$ cat src/rtl/load_seq_if.sv
// Bus bundle for load_seq_ctrl: execute-stage request, data-memory read
// channel, register-file writeback, error report and statistics.
// The slave modport is the controller's view; master is the surrounding
// pipeline/memory view.
interface load_seq_if;
  logic        req_valid;
  logic        req_ready;
  logic [2:0]  req_func3;
  logic [63:0] req_addr;
  logic [4:0]  req_rd;
  logic        mem_rd_en;
  logic [63:0] mem_addr;
  logic        mem_rvalid;
  logic [63:0] mem_rdata;
  logic        wb_valid;
  logic [4:0]  wb_rd;
  logic [63:0] wb_data;
  logic        err_valid;
  logic [1:0]  err_code;
  logic [63:0] err_addr;
  logic [31:0] stat_loads;
  logic [31:0] stat_errs;

  modport slave (
    input  req_valid, req_func3, req_addr, req_rd, mem_rvalid, mem_rdata,
    output req_ready, mem_rd_en, mem_addr, wb_valid, wb_rd, wb_data,
           err_valid, err_code, err_addr, stat_loads, stat_errs
  );

  modport master (
    output req_valid, req_func3, req_addr, req_rd, mem_rvalid, mem_rdata,
    input  req_ready, mem_rd_en, mem_addr, wb_valid, wb_rd, wb_data,
           err_valid, err_code, err_addr, stat_loads, stat_errs
  );
endinterface

$ cat src/rtl/load_seq_ctrl.sv
// load_seq_ctrl: sequences one RISC-V load from issue to writeback.
// Flow: IDLE -> REQ (read strobe) -> WAIT (bounded by TIMEOUT_CYCLES)
//       -> WB, or IDLE -> ERR for illegal/misaligned, WAIT -> ERR on timeout.
// Optional feature macro: LOAD_SEQ_STATS_EN enables saturating 32-bit
// completed-load and error counters; when undefined both read as zero.
module load_seq_ctrl #(
  parameter int unsigned TIMEOUT_CYCLES = 16  // 1..255
) (
  input  logic        clk,
  input  logic        rst_n,
  load_seq_if.slave   bus
);

  typedef enum logic [2:0] {
    IDLE = 3'd0,
    REQ  = 3'd1,
    WAIT = 3'd2,
    WB   = 3'd3,
    ERR  = 3'd4
  } state_t;

  // Last WAIT count before giving up; counter starts at zero on WAIT entry.
  localparam logic [7:0] TIMEOUT_LAST = 8'(TIMEOUT_CYCLES - 1);

  state_t      state_r;
  logic [7:0]  cnt_r;
  logic [2:0]  func3_r;
  logic [63:0] addr_r;
  logic [4:0]  rd_r;
  logic        mem_rd_en_r;
  logic [63:0] mem_addr_r;
  logic        wb_valid_r;
  logic [4:0]  wb_rd_r;
  logic [63:0] wb_data_r;
  logic        err_valid_r;
  logic [1:0]  err_code_r;
  logic [63:0] err_addr_r;
  logic        accept_s;

  // Access size is encoded in func3[1:0]; the offset must be a multiple of it.
  function automatic logic is_misaligned(input logic [2:0] f3, input logic [2:0] off);
    logic mis;
    case (f3[1:0])
      2'b00:   mis = 1'b0;
      2'b01:   mis = off[0];
      2'b10:   mis = |off[1:0];
      2'b11:   mis = |off;
      default: mis = 1'b0;
    endcase
    return mis;
  endfunction

  // Shift the addressed lane down to bit 0, then sign/zero-extend by func3.
  function automatic logic [63:0] load_extend(input logic [2:0] f3, input logic [2:0] off,
                                              input logic [63:0] rdata);
    logic [63:0] sh;
    logic [63:0] res;
    sh = rdata >> {off, 3'b000};
    case (f3)
      3'b000:  res = {{56{sh[7]}},  sh[7:0]};
      3'b001:  res = {{48{sh[15]}}, sh[15:0]};
      3'b010:  res = {{32{sh[31]}}, sh[31:0]};
      3'b011:  res = rdata;
      3'b100:  res = {56'd0, sh[7:0]};
      3'b101:  res = {48'd0, sh[15:0]};
      3'b110:  res = {32'd0, sh[31:0]};
      default: res = 64'd0;
    endcase
    return res;
  endfunction

  assign bus.req_ready = (state_r == IDLE) && rst_n;
  assign accept_s      = bus.req_valid && bus.req_ready;

  assign bus.mem_rd_en = mem_rd_en_r;
  assign bus.mem_addr  = mem_addr_r;
  assign bus.wb_valid  = wb_valid_r;
  assign bus.wb_rd     = wb_rd_r;
  assign bus.wb_data   = wb_data_r;
  assign bus.err_valid = err_valid_r;
  assign bus.err_code  = err_code_r;
  assign bus.err_addr  = err_addr_r;

  // Load sequencer FSM with registered strobes and held result/error fields.
  always_ff @(posedge clk or negedge rst_n) begin
    if (!rst_n) begin
      state_r     <= IDLE;
      cnt_r       <= 8'd0;
      func3_r     <= 3'd0;
      addr_r      <= 64'd0;
      rd_r        <= 5'd0;
      mem_rd_en_r <= 1'b0;
      mem_addr_r  <= 64'd0;
      wb_valid_r  <= 1'b0;
      wb_rd_r     <= 5'd0;
      wb_data_r   <= 64'd0;
      err_valid_r <= 1'b0;
      err_code_r  <= 2'd0;
      err_addr_r  <= 64'd0;
    end else begin
      mem_rd_en_r <= 1'b0;
      wb_valid_r  <= 1'b0;
      err_valid_r <= 1'b0;
      case (state_r)
        IDLE: begin
          if (accept_s) begin
            func3_r <= bus.req_func3;
            addr_r  <= bus.req_addr;
            rd_r    <= bus.req_rd;
            // Illegal func3 is reported before alignment is considered.
            if (bus.req_func3 == 3'b111) begin
              err_valid_r <= 1'b1;
              err_code_r  <= 2'b10;
              err_addr_r  <= bus.req_addr;
              state_r     <= ERR;
            end else if (is_misaligned(bus.req_func3, bus.req_addr[2:0])) begin
              err_valid_r <= 1'b1;
              err_code_r  <= 2'b01;
              err_addr_r  <= bus.req_addr;
              state_r     <= ERR;
            end else begin
              mem_rd_en_r <= 1'b1;
              mem_addr_r  <= {bus.req_addr[63:3], 3'b000};
              state_r     <= REQ;
            end
          end else begin
            state_r <= IDLE;
          end
        end
        REQ: begin
          cnt_r   <= 8'd0;
          state_r <= WAIT;
        end
        WAIT: begin
          if (bus.mem_rvalid) begin
            wb_valid_r <= 1'b1;
            wb_rd_r    <= rd_r;
            wb_data_r  <= load_extend(func3_r, addr_r[2:0], bus.mem_rdata);
            state_r    <= WB;
          end else if (cnt_r == TIMEOUT_LAST) begin
            err_valid_r <= 1'b1;
            err_code_r  <= 2'b11;
            err_addr_r  <= addr_r;
            state_r     <= ERR;
          end else begin
            cnt_r   <= cnt_r + 8'd1;
            state_r <= WAIT;
          end
        end
        WB:      state_r <= IDLE;
        ERR:     state_r <= IDLE;
        default: state_r <= IDLE;
      endcase
    end
  end

`ifdef LOAD_SEQ_STATS_EN
  logic [31:0] stat_loads_r;
  logic [31:0] stat_errs_r;

  // Saturating counters, bumped once per writeback / error strobe.
  always_ff @(posedge clk or negedge rst_n) begin
    if (!rst_n) begin
      stat_loads_r <= 32'd0;
      stat_errs_r  <= 32'd0;
    end else begin
      if (wb_valid_r && (stat_loads_r != 32'hFFFF_FFFF)) begin
        stat_loads_r <= stat_loads_r + 32'd1;
      end else begin
        stat_loads_r <= stat_loads_r;
      end
      if (err_valid_r && (stat_errs_r != 32'hFFFF_FFFF)) begin
        stat_errs_r <= stat_errs_r + 32'd1;
      end else begin
        stat_errs_r <= stat_errs_r;
      end
    end
  end

  assign bus.stat_loads = stat_loads_r;
  assign bus.stat_errs  = stat_errs_r;
`else
  assign bus.stat_loads = 32'd0;
  assign bus.stat_errs  = 32'd0;
`endif

endmodule

$ cat src/flat_wrapper.sv
// flat-port wrapper written by rule: the top's interface ports become plain ports
module load_seq_ctrl_flat 
#(
  parameter int unsigned TIMEOUT_CYCLES = 16           
)
  (clk, rst_n, bus_req_valid, bus_req_func3, bus_req_addr, bus_req_rd, bus_mem_rvalid, bus_mem_rdata, bus_req_ready, bus_mem_rd_en, bus_mem_addr, bus_wb_valid, bus_wb_rd, bus_wb_data, bus_err_valid, bus_err_code, bus_err_addr, bus_stat_loads, bus_stat_errs);
  load_seq_if bus_i ();
  input  logic clk;
  input  logic rst_n;
  input wire logic [$bits(bus_i.req_valid)-1:0] bus_req_valid;
  input wire logic [$bits(bus_i.req_func3)-1:0] bus_req_func3;
  input wire logic [$bits(bus_i.req_addr)-1:0] bus_req_addr;
  input wire logic [$bits(bus_i.req_rd)-1:0] bus_req_rd;
  input wire logic [$bits(bus_i.mem_rvalid)-1:0] bus_mem_rvalid;
  input wire logic [$bits(bus_i.mem_rdata)-1:0] bus_mem_rdata;
  output wire logic [$bits(bus_i.req_ready)-1:0] bus_req_ready;
  output wire logic [$bits(bus_i.mem_rd_en)-1:0] bus_mem_rd_en;
  output wire logic [$bits(bus_i.mem_addr)-1:0] bus_mem_addr;
  output wire logic [$bits(bus_i.wb_valid)-1:0] bus_wb_valid;
  output wire logic [$bits(bus_i.wb_rd)-1:0] bus_wb_rd;
  output wire logic [$bits(bus_i.wb_data)-1:0] bus_wb_data;
  output wire logic [$bits(bus_i.err_valid)-1:0] bus_err_valid;
  output wire logic [$bits(bus_i.err_code)-1:0] bus_err_code;
  output wire logic [$bits(bus_i.err_addr)-1:0] bus_err_addr;
  output wire logic [$bits(bus_i.stat_loads)-1:0] bus_stat_loads;
  output wire logic [$bits(bus_i.stat_errs)-1:0] bus_stat_errs;
  assign bus_i.req_valid = bus_req_valid;
  assign bus_i.req_func3 = bus_req_func3;
  assign bus_i.req_addr = bus_req_addr;
  assign bus_i.req_rd = bus_req_rd;
  assign bus_i.mem_rvalid = bus_mem_rvalid;
  assign bus_i.mem_rdata = bus_mem_rdata;
  assign bus_req_ready = bus_i.req_ready;
  assign bus_mem_rd_en = bus_i.mem_rd_en;
  assign bus_mem_addr = bus_i.mem_addr;
  assign bus_wb_valid = bus_i.wb_valid;
  assign bus_wb_rd = bus_i.wb_rd;
  assign bus_wb_data = bus_i.wb_data;
  assign bus_err_valid = bus_i.err_valid;
  assign bus_err_code = bus_i.err_code;
  assign bus_err_addr = bus_i.err_addr;
  assign bus_stat_loads = bus_i.stat_loads;
  assign bus_stat_errs = bus_i.stat_errs;
  load_seq_ctrl #(.TIMEOUT_CYCLES(TIMEOUT_CYCLES)) u_core (.clk(clk), .rst_n(rst_n), .bus(bus_i));
endmodule
$ cat config.mk
export PLATFORM = ihp-sg13g2
export DESIGN_NAME = load_seq_ctrl_flat
export DESIGN_NICKNAME = d
export VERILOG_FILES = /design/src/rtl/load_seq_if.sv /design/src/rtl/load_seq_ctrl.sv /design/src/flat_wrapper.sv
export SDC_FILE = /design/constraint.sdc
export NUM_CORES = 1
export LEC_CHECK = 0
export CORE_AREA = 35 35 289 292
export DETAILED_ROUTE_END_ITERATION = 6
export DIE_AREA = 0 0 324 327
export DONT_BUFFER_PORTS = 1
export PLACE_DENSITY = 0.51
export SETUP_SLACK_MARGIN = 0.5
export SYNTH_ARGS = -nofsm -noshare
export SYNTH_HDL_FRONTEND = slang
export SYNTH_SLANG_ARGS = --single-unit
$ cat constraint.sdc
create_clock -name clk -period 1.6 [get_ports clk]
set_input_delay 0.32 -clock clk [delete_from_list [all_inputs] [get_ports clk]]
set_output_delay 0.32 -clock clk [all_outputs]
set_load 0.05 [all_outputs]
Word level (Yosys, flattened, before mapping)
Index checks and enable logic that the tools add are counted.
{"block": "classes", "n_addsub": 1, "eq_ne": 18, "shifts": 1, "muxes": 38, "n_bitwise": 2, "reduce_logical": 14}
{"operator": "$pmux 64 s7", "count": 1}
{"operator": "$mux 64", "count": 5}
{"operator": "$pmux 64 s2", "count": 1}
{"operator": "$shr 64x6->32", "count": 1}
{"operator": "$mux 8", "count": 2}
{"operator": "$pmux 8 s2", "count": 1}
{"operator": "$mux 3", "count": 5}
{"operator": "$mux 1", "count": 14}
{"operator": "$eq 3x3->1 const B", "count": 4}
{"operator": "$mux 2", "count": 5}
{"operator": "$eq 3x2->1 const B", "count": 3}
{"operator": "$pmux 3 s3", "count": 1}
{"operator": "$add 8x1->8 const B", "count": 1}
{"operator": "$eq 8x4->1 const B", "count": 1}
{"operator": "$eq 3x1->1 const B", "count": 2}
{"operator": "$logic_not 3->1", "count": 2}
{"operator": "$reduce_and 5->1", "count": 1}
{"operator": "$eq 2x2->1 const B", "count": 2}
{"operator": "$ne 2x1->1 const B", "count": 2}
{"operator": "$ne 2x2->1 const B", "count": 2}
{"operator": "$pmux 1 s4", "count": 1}
{"operator": "$pmux 2 s2", "count": 1}
{"operator": "$reduce_and 2->1", "count": 2}
{"operator": "$reduce_and 4->1", "count": 1}
{"operator": "other kinds (10)", "count": 13}
{"block": "totals", "ff_bits": 282, "in_bits": 140, "output_inout_bits": 267, "elab_cells": 87}

Longest topological paths before layout
Gate-level depths: netlist of run 1.
{"block": "logic_depth", "depth_word": 9, "ltp_mapped": 10, "depth_no_buf": 5}

Worst setup path after synthesis of run 1
OpenSTA, ideal clock, no wires.
{"block": "synth_path", "kind": "flip-flop to flip-flop", "startpoint": "register u_core.bus.err_valid (netlist name)", "endpoint": "register u_core.err_addr_r[32] (netlist: u_core.bus.err_addr[32])", "setup_time_ns": 0.121, "t_arrival_ns": 1.415, "required_ns": 1.479, "path_slack_ns": 0.065, "stages_incl_launch_ff": 10, "path_buffers": 4, "synth_period_minus_slack_ns": 1.535, "path_cell_list": "dfrbpq_1 > nor2_1 > and3_1 > and2_1 > buf_2 > a22oi_1 > buf_2 > buf_8 > buf_8 > mux2_1"}
{"element": "end signal: assignment", "line_no": "load_seq_ctrl.sv:114", "text": "err_addr_r <= bus.req_addr;"}
{"element": "end signal: assignment", "line_no": "load_seq_ctrl.sv:119", "text": "err_addr_r <= bus.req_addr;"}
{"element": "end signal: assignment", "line_no": "load_seq_ctrl.sv:143", "text": "err_addr_r <= addr_r;"}
{"element": "end: declaration", "line_no": "load_seq_ctrl.sv:37", "text": "logic [63:0] err_addr_r;"}

Worst setup path in the final report of run 1
{"block": "layout_path", "startpoint": "register u_core.addr_r[0]", "endpoint": "register u_core.wb_data_r[56] (netlist: u_core.bus.wb_data[56])"}
{"block": "layout_via", "elab_chain_cells": 2}
{"element": "start: declaration", "line_no": "load_seq_ctrl.sv:28", "text": "logic [63:0] addr_r;"}
{"element": "start signal: assignment", "line_no": "load_seq_ctrl.sv:108", "text": "addr_r <= bus.req_addr;"}
{"element": "$shr 64x6->32", "line_no": "load_seq_ctrl.sv:58", "text": "sh = rdata >> {off, 3'b000};"}
{"element": "$pmux 64 s7", "line_no": "load_seq_ctrl.sv:59", "text": "case (f3)"}
{"element": "end signal: assignment", "line_no": "load_seq_ctrl.sv:138", "text": "wb_data_r <= load_extend(func3_r, addr_r[2:0], bus.mem_rdata);"}
{"element": "end: declaration", "line_no": "load_seq_ctrl.sv:34", "text": "logic [63:0] wb_data_r;"}
Every way passes these cells.
A chain may end at the register's enable or synchronous reset.

==> flow_summary.json, run 1 <==
{
  "clkTransAtPathRegs_ps": 30,
  "arrival_ps": 1570,
  "initial_core_util_pct": 38.66,
  "dr_total_vias": 9452,
  "drtIter0Drc": 525,
  "clock-sinks": 281,
  "powerDensity_nw_per_um2": 1136,
  "fin_crit_sh_pct": 87.02,
  "synth_warnings": 1,
  "synthDistinctLibCells": 31,
  "placement.io_buffers": 0,
  "synthesis.area_um2": 24860,
  "grt_antenna_before_repair": 0,
  "netlist_top_cells_count": "314 x mux2_1, 281 x dfrbpq_1, 120 x buf_1",
  "place_hpwl_um": 52150,
  "setup_viol": 0,
  "pwr-share-seq_pct": 56.1,
  "drt-wirelength-per-cell_um": 49.66,
  "cp_max_fo": 7,
  "required_ps": 1780,
  "die_area_um2": 105900,
  "peakVddDrop_mv": 32.58,
  "yosysSeqAreaShare_pct": 55.37,
  "yosysTopAreaCell": "dfrbpq_1",
  "insertedDiodeCount": 0,
  "row_count": 67,
  "gp_congestion": 0.5588,
  "pwr-share-clk_pct": 17.4,
  "netSwitchingPower_uw": 11770,
  "drv_fanout": 0,
  "syn2layout_area_growth_pct": 27.06,
  "clk_latency_ps": 330,
  "dp_slack_ps": -211.7,
  "syn_inst": 1153,
  "switching_share_pct": 32.79,
  "first_pass_iters": 5,
  "grt_usage_pct": 7.975,
  "ff_latch_area_um2": 13780,
  "startpoint_type": "flop",
  "multi_input_area_um2": 9431,
  "fin_ws_ps": 207.7,
  "cts_buffers": 45,
  "ys_seq_elements": 281,
  "fp.coreArea_um2": 64310,
  "h-tree-depth": 3,
  "vias_per_cell": 6.965,
  "gr-total-overflow": 0,
  "fillers": 3405,
  "nWellTaps": 0,
  "final_nets": 1493,
  "fin_skew_ps": 17.87,
  "p_leak_uw": 2.360,
  "outcome": "finished, final reports clean",
  "yosysMostFrequentCell": "mux2_1",
  "grt_setup_unrepaired": "yes",
  "grt_max_degree": 283,
  "dp.cells": 1221,
  "yosys_most_used_dff": "dfrbpq_1",
  "layoutNonFillerInstCount": 1357,
  "worst_pin_slew_ps": 386.2,
  "slew_headroom_pct": 84.60,
  "hold_viol": 0,
  "grt_pass1_wl_um": 92490,
  "die_x_um": 324,
  "synth_area_leaders": "dfrbpq_1 55%, mux2_1 23%, a22oi_1 4.0%",
  "comb_power_share_pct": 26.4,
  "min_period_ps": 1392,
  "die_h_um": 327,
  "hp-class": "primary input to flop",
  "intPower_uw": 24120,
  "tns_ps": 0,
  "worstSetupStartpoint": "u_core.addr_r[0]$_DFFE_PN0P_",
  "io_pins": 407,
  "cts_tree": "built",
  "layout-drive-gt1-share_pct": 18.57,
  "maxCapViolations": 0,
  "finalPower_uw": 35880,
  "clock_path_buffers": 3,
  "hp-start": "bus_req_func3[2]",
  "cts_root_buf": "buf_8",
  "fmax_mhz": 718.3,
  "maxSlewViolCount": 0,
  "rr_startpoint": "u_core.addr_r[0]$_DFFE_PN0P_",
  "ant_nets": 0,
  "ctsHoldBuffers": 0,
  "route.detailed.drc": 0,
  "yosysTopAreaCellShare_pct": 55.37,
  "crit_path_end_kind": "flop",
  "grt_pass1_vias": 9833,
  "drt-total-wl_um": 67390,
  "syn_area_per_cell_um2": 21.57,
  "worstSetupPathType": "flop to flop"
}
## power by group through the flow
stage          registers [uW]  logic (uW)  clock network (uW)
2_1_floorplan           19100        5820                   0
3_3_place_gp            20400        7070                   0
3_5_place_dp            20300        7170                   0
4_1_cts                 20400        8400                6340
5_1_grt                 20600       10200                6610
6_report                20100        9480                6260
## placed cells by master (no fill, tap or decap), types with 2 or more instances in the layout
| cell type | count |
|---|---|
| nand3_1 | 14 |
| buf_1 | 85 |
| nand2_1 | 38 |
| o21ai_1 | 22 |
| nor2b_1 | 6 |
| a221oi_1 | 47 |
| and2_2 | 2 |
| nand4_1 | 9 |
| buf_8 | 70 |
| a21oi_1 | 18 |
| inv_4 | 3 |
| nor4_2 | 3 |
| dfrbpq_2 | 10 |
| nor2_1 | 25 |
| buf_2 | 28 |
| nor3_1 | 4 |
| inv_1 | 65 |
| buf_16 | 107 |
| nand2b_1 | 2 |
| mux2_1 | 313 |
| tielo | 67 |
| nand2_2 | 6 |
| a22oi_1 | 91 |
| dfrbpq_1 | 271 |
| nor2b_2 | 3 |
| mux4_1 | 10 |
| xnor2_1 | 3 |
| or2_1 | 7 |
| buf_4 | 8 |
| nor2_2 | 3 |
| xor2_1 | 4 |
| a21oi_2 | 4 |
| inv_2 | 2 |
## per-layer routing
metal   GRT usage [%]  vias up  wire length, um  part of all wire [%]
Metal4         0.2140        7             1885                   2.8
Metal3          13.57      233            31280                    46
Metal5              0        -               68                  0.10
Metal1              -     4679                -                     -
Metal2          18.62     4533            34160                    51
## final timing paths
path	slack (ps)	cells past startpoint	end
hold / removal	90	2	u_core.func3_r[2]$_DFFE_PN0P_
hold reg to reg	310	1	u_core.addr_r[13]$_DFFE_PN0P_
min in group asynchronous	140	0	u_core.addr_r[59]$_DFFE_PN0P_
setup / recovery	210	8	u_core.bus.wb_data[56]$_DFFE_PN0P_
setup reg to reg	210	8	u_core.bus.wb_data[56]$_DFFE_PN0P_
max in group asynchronous	1170	0	u_core.bus.mem_addr[31]$_DFFE_PN0P_
## metrics by stage
| stage | cell area, um2 | hold slack [ps] | utilization, % |
|---|---|---|---|
| CTS | 30070 | 66.54 | 46.77 |
| floorplan | 25770 | 265.9 | - |
| global route | 31590 | 46.59 | 49.13 |
| global placement | 25830 | 287.1 | 40.17 |
| detailed placement | 25830 | 285.1 | 40.17 |
| finish | 31590 | 92.62 | 49.13 |
## logic make-up (layout without fill, tap and decap cells)
kind of cell,Yosys count,count (layout),share of synthesized area (%)
AO/OA/AOI/OAI,182,182,8.343
XOR/XNOR,7,7,0.4087
multiplexers,324,324,24.45
AND/OR/NAND/NOR,128,128,4.342
other,1,67,0.02919
flip-flops,281,281,55.37
buffers and inverters,230,368,7.057
## cell type report
class	count	area share [%]
clock buffers	50	6.558
tie cells	67	1.539
repair buffers	248	17.15
multi-input cells	641	29.85
inverters	69	1.252
clock inverters	1	0.01723
flip-flops and latches	281	43.63
## flip-flops by register name, indices dropped and copies added (netlist names), 2 cells and up
register             flops
u_core.addr_r           64
u_core.bus.err_addr     64
u_core.bus.err_code      2
u_core.bus.mem_addr     61
u_core.bus.wb_data      64
u_core.bus.wb_rd         5
u_core.cnt_r             8
u_core.func3_r           3
u_core.rd_r              5
u_core.state_r           2
## critical path: stages (launching register included)
cell	delay (ps)
dfrbpq_2	230
buf_8	110
mux2_1	180
nand3_1	60
nand3_1	110
buf_8	130
buf_8	80
a221oi_1	230
a22oi_1	100
## timing repair
item	CTS	global route
resized for setup	182	118
pin swaps	48	27
setup buffers	56	29
endpoints found under the setup margin	270	289
No activity file was read; power rests on OpenSTA's default activity.
==> run 2, diff against run 1 <==
--- a/config.mk
+++ b/config.mk
@@ -5,11 +5,13 @@
 export SDC_FILE = /design/constraint.sdc
 export NUM_CORES = 1
 export LEC_CHECK = 0
-export CORE_AREA = 35 35 289 292
+export BUFFER_PORTS_ARGS = -buffer_cell sg13g2_buf_2
+export CELL_PAD_IN_SITES_DETAIL_PLACEMENT = 1
+export CELL_PAD_IN_SITES_GLOBAL_PLACEMENT = 2
+export CORE_AREA = 35 35 296 299
 export DETAILED_ROUTE_END_ITERATION = 6
-export DIE_AREA = 0 0 324 327
-export DONT_BUFFER_PORTS = 1
-export PLACE_DENSITY = 0.51
+export DIE_AREA = 0 0 331 334
+export PLACE_DENSITY = 0.78
 export SETUP_SLACK_MARGIN = 0.5
 export SYNTH_ARGS = -nofsm -noshare
 export SYNTH_HDL_FRONTEND = slang
==> flow_summary.json, run 2 (synthesis gave the netlist of run 1 again) <==
{
  "ant_nets": 0,
  "layout-drive-gt1-share_pct": 33.45,
  "whs_endpoint": "u_core.rd_r[2]$_DFFE_PN0P_",
  "route.detailed.drc": 0,
  "die_x_um": 331,
  "hp-start": "bus_req_rd[2]",
  "hold_ws_ps": 191.8,
  "whs_path_depth": 2,
  "drt-wirelength-per-cell_um": 43.30,
  "final_nets": 1873,
  "cp_slowest_stage_delay_ps": 230,
  "fmax_mhz": 742.2,
  "place_hpwl_um": 59620,
  "clkTransAtPathRegs_ps": 30,
  "die_h_um": 334,
  "layout.cells.most_common_list": "371 x buf_2, 314 x mux2_1, 271 x dfrbpq_1",
  "fp.coreArea_um2": 67980,
  "final_common_cell": "buf_2",
  "first_pass_iters": 4,
  "die_area_um2": 110600,
  "dp.cells": 1607,
  "tns_ps": 0,
  "clock_path_buffers": 3,
  "min_period_ps": 1347,
  "final_util_pct": 51.01,
  "fin_skew_ps": 13.30,
  "maxSlewViolCount": 0,
  "grt_max_degree": 9,
  "syn2layout_area_growth_pct": 39.46,
  "grt_usage_pct": 8.304,
  "vias_per_cell": 6.295,
  "cts_buffers": 45,
  "grt_pass1_vias": 11860,
  "p_leak_uw": 2.268,
  "initial_core_util_pct": 36.58,
  "crit_family": "multiplexers",
  "insertedDiodeCount": 0,
  "placement.io_buffers": 339,
  "drv_fanout": 0,
  "gp_congestion": 0.5807,
  "rr_startpoint": "u_core.addr_r[0]$_DFFE_PN0P_",
  "slew_headroom_pct": 83.13,
  "path_cells": "buf_8 > mux2_1 > mux4_1 > and2_2 > a21oi_2 > buf_8 > buf_1 > a22oi_1",
  "grt_pass1_wl_um": 101700,
  "r2r_cells": 8,
  "grt_antenna_before_repair": 0,
  "arrival_ps": 1530,
  "drtIter0Drc": 577,
  "worst_pin_slew_ps": 422.9,
  "worstSetupPathType": "flop to flop",
  "outcome": "finished, final reports clean",
  "cp_max_fo": 8,
  "nWellTaps": 0,
  "cp_slowest_cell": "mux4_1",
  "required_ps": 1780,
  "fin_crit_sh_pct": 84.21,
  "ctsHoldBuffers": 0,
  "powerDensity_nw_per_um2": 1081,
  "h-tree-depth": 3,
  "critPathBufInv": 3,
  "clk_latency_ps": 330,
  "startpoint_type": "flop",
  "gr-total-overflow": 0,
  "cts_tree": "built",
  "clock-sinks": 281,
  "grt_setup_unrepaired": "yes",
  "layoutNonFillerInstCount": 1737,
  "r2r_setup_slack_ps": 250,
  "crit_path_end_kind": "flop",
  "r2r_end": "u_core.bus.wb_data[43]$_DFFE_PN0P_",
  "drt-total-wl_um": 75220,
  "cts_root_buf": "buf_8",
  "hp-class": "primary input to flop",
  "cpMostUsedCell": "buf_8",
  "maxCapViolations": 0,
  "io_pins": 407,
  "row_count": 69,
  "peakVddDrop_mv": 32.61,
  "hold_viol": 0,
  "dr_total_vias": 10940,
  "setup_viol": 0
}
run 2: changes by cell type in the layout (fill, tap and decap cells not counted), moves of 2 or more:
cell | before | now
a21oi_1 | 18 | 20
a21oi_2 | 4 | 2
buf_1 | 85 | 131
buf_16 | 107 | 104
buf_2 | 28 | 371
buf_4 | 8 | 14
buf_8 | 70 | 58
run 2: metal layers:
metal | track usage [%] | wire [um] | up-vias
Metal5 | 0 | 0 | -
Metal2 | 19.74 | 39670 | 5338
Metal3 | 13.91 | 34550 | 143
Metal1 | - | - | 5454
Metal4 | 0.06814 | 992 | 0
run 2: cell type report:
type	instances	area [um2]
clock buffer	50	2072
clock inverter	1	5.443
fill	4124	33310
inverter	69	390.1
multi-input combinational	641	9404
sequential	281	13780
tie	67	486.3
timing repair buffer	628	8533
run 2: worst max-delay path by stage:
stage / startpoint / to / slack (ps) / cells after the start
detailed placement: bus_req_addr[2] / u_core.bus.err_addr[14]$_DFFE_PN0P_ / -3 / 8
finish: u_core.addr_r[0]$_DFFE_PN0P_ / u_core.bus.wb_data[43]$_DFFE_PN0P_ / 250 / 8
CTS: u_core.addr_r[0]$_DFFE_PN0P_ / u_core.bus.wb_data[51]$_DFFE_PN0P_ / 290 / 8
floorplan: u_core.bus.err_valid$_DFF_PN0_ / u_core.bus.err_addr[32]$_DFFE_PN0P_ / 240 / 9
global route: u_core.state_r[0]$_DFF_PN0_ / u_core.bus.err_addr[3]$_DFFE_PN0P_ / 180 / 9
global placement: bus_req_addr[2] / u_core.bus.err_addr[10]$_DFFE_PN0P_ / 10 / 8
run 2: repair_timing:
action | in CTS | in global routing
endpoints found under the setup margin | 287 | 315
pin swaps | 18 | 37
setup buffers | 53 | 26
resized for setup | 217 | 109
run 2: where the power goes:
part	total, uW	switching (uW)	internal, uW
clock network	6260	2140	4120
logic	15700	9010	6710
registers	15500	1320	14200
run 2: metrics by stage:
stage	setup slack (ps)	cell area, um2	power [uW]
after CTS	288.5	33400	36810
final	252.6	34680	37490
after floorplan	239.4	25770	24890
after global placement	12.90	28930	29050
after detailed placement	-3.267	28930	29300
after global routing	181.4	34680	38990
==> run 3, diff against run 2 <==
--- a/config.mk
+++ b/config.mk
@@ -8,10 +8,10 @@
 export BUFFER_PORTS_ARGS = -buffer_cell sg13g2_buf_2
 export CELL_PAD_IN_SITES_DETAIL_PLACEMENT = 1
 export CELL_PAD_IN_SITES_GLOBAL_PLACEMENT = 2
-export CORE_AREA = 35 35 296 299
+export CORE_AREA = 35 35 311 314
 export DETAILED_ROUTE_END_ITERATION = 6
-export DIE_AREA = 0 0 331 334
-export PLACE_DENSITY = 0.78
+export DIE_AREA = 0 0 346 349
+export PLACE_DENSITY = 0.73
 export SETUP_SLACK_MARGIN = 0.5
 export SYNTH_ARGS = -nofsm -noshare
 export SYNTH_HDL_FRONTEND = slang
==> constraint.sdc (replaced) <==
create_clock -name clk -period 1.09 [get_ports clk]
set_input_delay 0.218 -clock clk [delete_from_list [all_inputs] [get_ports clk]]
set_output_delay 0.218 -clock clk [all_outputs]
set_load 0.05 [all_outputs]
==> flow_summary.json, run 3 (synthesis gave the netlist of run 1 again) <==
{
  "hold_viol": 0,
  "die_h_um": 349,
  "slew_headroom_pct": 89.14,
  "grt_max_degree": 9,
  "peakVddDrop_mv": 23.37,
  "pwr-share-seq_pct": 37.5,
  "grt_setup_unrepaired": "yes",
  "intPower_uw": 43730,
  "grt_pass1_vias": 12490,
  "grt_pass1_wl_um": 108500,
  "maxSlewViolCount": 0,
  "multi_input_area_um2": 9466,
  "final_nets": 2075,
  "r2r_cells": 9,
  "layout-drive-gt1-share_pct": 42.65,
  "outcome": "finished, violations left",
  "cts_tree": "built",
  "cp_slowest_cell": "a221oi_1",
  "violations": "negative setup slack",
  "path_cells": "buf_8 > buf_1 > buf_2 > mux2_1 > a22oi_1 > nand2_2 > a221oi_1 > buf_2 > a22oi_1",
  "fmax_mhz": 721.7,
  "first_pass_iters": 5,
  "required_ps": 1300,
  "h-tree-depth": 3,
  "io_pins": 407,
  "fillers": 4556,
  "arrival_ps": 1600,
  "die_area_um2": 120800,
  "comb_power_share_pct": 47.9,
  "maxCapViolations": 0,
  "powerDensity_nw_per_um2": 1592,
  "crit_family": "buffers and inverters",
  "drt-wirelength-per-cell_um": 41.49,
  "ant_nets": 0,
  "place_hpwl_um": 62340,
  "dp.cells": 1720,
  "crit_end": "u_core.bus.wb_data[20]$_DFFE_PN0P_",
  "route.detailed.drc": 0,
  "fin_ws_ps": -295.5,
  "pwr-share-clk_pct": 14.5,
  "startpoint_type": "flop",
  "clock_path_buffers": 3,
  "initial_core_util_pct": 32.70,
  "grt_usage_pct": 8.065,
  "worst_pin_slew_ps": 272.2,
  "ctsHoldBuffers": 0,
  "syn2layout_area_growth_pct": 60.62,
  "switching_share_pct": 31.24,
  "gp_congestion": 0.5647,
  "fin_crit_sh_pct": 127.1,
  "hp-class": "primary input to flop",
  "fin_skew_ps": 28.26,
  "worstSetupPathType": "flop to flop",
  "cp_max_fo": 6,
  "worstSetupStartpoint": "u_core.addr_r[0]$_DFFE_PN0P_",
  "cts_root_buf": "buf_8",
  "drtIter0Drc": 569,
  "die_x_um": 346,
  "dr_total_vias": 11670,
  "cp_slowest_stage_delay_ps": 230,
  "drt-total-wl_um": 80450,
  "rr_startpoint": "u_core.addr_r[0]$_DFFE_PN0P_",
  "p_leak_uw": 2.551,
  "fp.coreArea_um2": 76030,
  "clock-sinks": 281,
  "setup_viol": 271,
  "nWellTaps": 0,
  "min_period_ps": 1386,
  "critPathBufInv": 4,
  "layout.cells.most_common_list": "313 x mux2_1, 273 x buf_8, 273 x buf_1",
  "clkTransAtPathRegs_ps": 30,
  "gr-total-overflow": 0,
  "r2r_end": "u_core.bus.wb_data[20]$_DFFE_PN0P_",
  "placement.io_buffers": 339,
  "insertedDiodeCount": 0,
  "vias_per_cell": 6.017,
  "clk_latency_ps": 330,
  "cp_num_cells": 9,
  "netSwitchingPower_uw": 19870,
  "layoutNonFillerInstCount": 1939,
  "dp_slack_ps": -406.3,
  "grt_antenna_before_repair": 0,
  "final_common_cell": "mux2_1",
  "drv_fanout": 0,
  "ff_latch_area_um2": 14100,
  "cts_buffers": 45,
  "r2r_setup_slack_ps": -300,
  "crit_path_end_kind": "flop",
  "row_count": 73
}
run 3: worst min path at each step:
stage / from / end / slack [ps] / cells after the start
after global placement: u_core.bus.wb_data[7]$_DFFE_PN0P_ / u_core.bus.wb_data[7]$_DFFE_PN0P_ / 280 / 2
after global routing: bus_req_rd[3] / u_core.rd_r[3]$_DFFE_PN0P_ / 40 / 2
final: bus_req_rd[4] / u_core.rd_r[4]$_DFFE_PN0P_ / 90 / 2
after CTS: bus_req_rd[0] / u_core.rd_r[0]$_DFFE_PN0P_ / 50 / 2
after detailed placement: u_core.bus.wb_data[7]$_DFFE_PN0P_ / u_core.bus.wb_data[7]$_DFFE_PN0P_ / 280 / 2
after floorplan: u_core.cnt_r[3]$_DFFE_PN0P_ / u_core.cnt_r[3]$_DFFE_PN0P_ / 270 / 2
run 3: cell type report:
type	count	share of cell area [%]
sequential	281	35.29
timing repair buffer	830	33.54
multi-input combinational	641	23.70
clock buffer	50	5.188
tie	67	1.218
inverter	69	1.045
clock inverter	1	0.01363
run 3: timing repair:
item,in CTS,in global routing
setup endpoints to repair,712,600
gates resized for setup,417,428
setup buffers,75,93
pin swaps,64,73
endpoints found under the hold margin,0,0
run 3: power by group through the flow:
stage,sequential (uW),combinational [uW],clock (uW)
floorplan,28000,8730,0
global placement,22500,21700,0
detailed placement,22600,22000,0
CTS,23000,26200,9350
global route,24200,32100,9730
finish,23900,30500,9250
run 3: metrics by stage:
stage               area [um2]  setup TNS, ps  total power [uW]  utilization (%)  hold WS (ps)
finish                   39940         -47850             63600            52.53         94.37
global route             39940         -70450             66080            52.53         37.03
CTS                      36510         -42740             58550            48.03         52.37
detailed placement       30530         -94380             44620            40.16         281.0
global placement         30530         -92880             44270            40.16         278.6
floorplan                25930         -44800             36730                -         265.9
run 3: layer usage:
metal	track usage, %	share of wire, %	routed length (um)	up-vias
Metal1	-	-	-	5845
Metal3	12.96	43	34580	185
Metal2	19.74	55	43880	5637
Metal4	0.2559	2.5	1987	0
Metal5	0	0	0	-
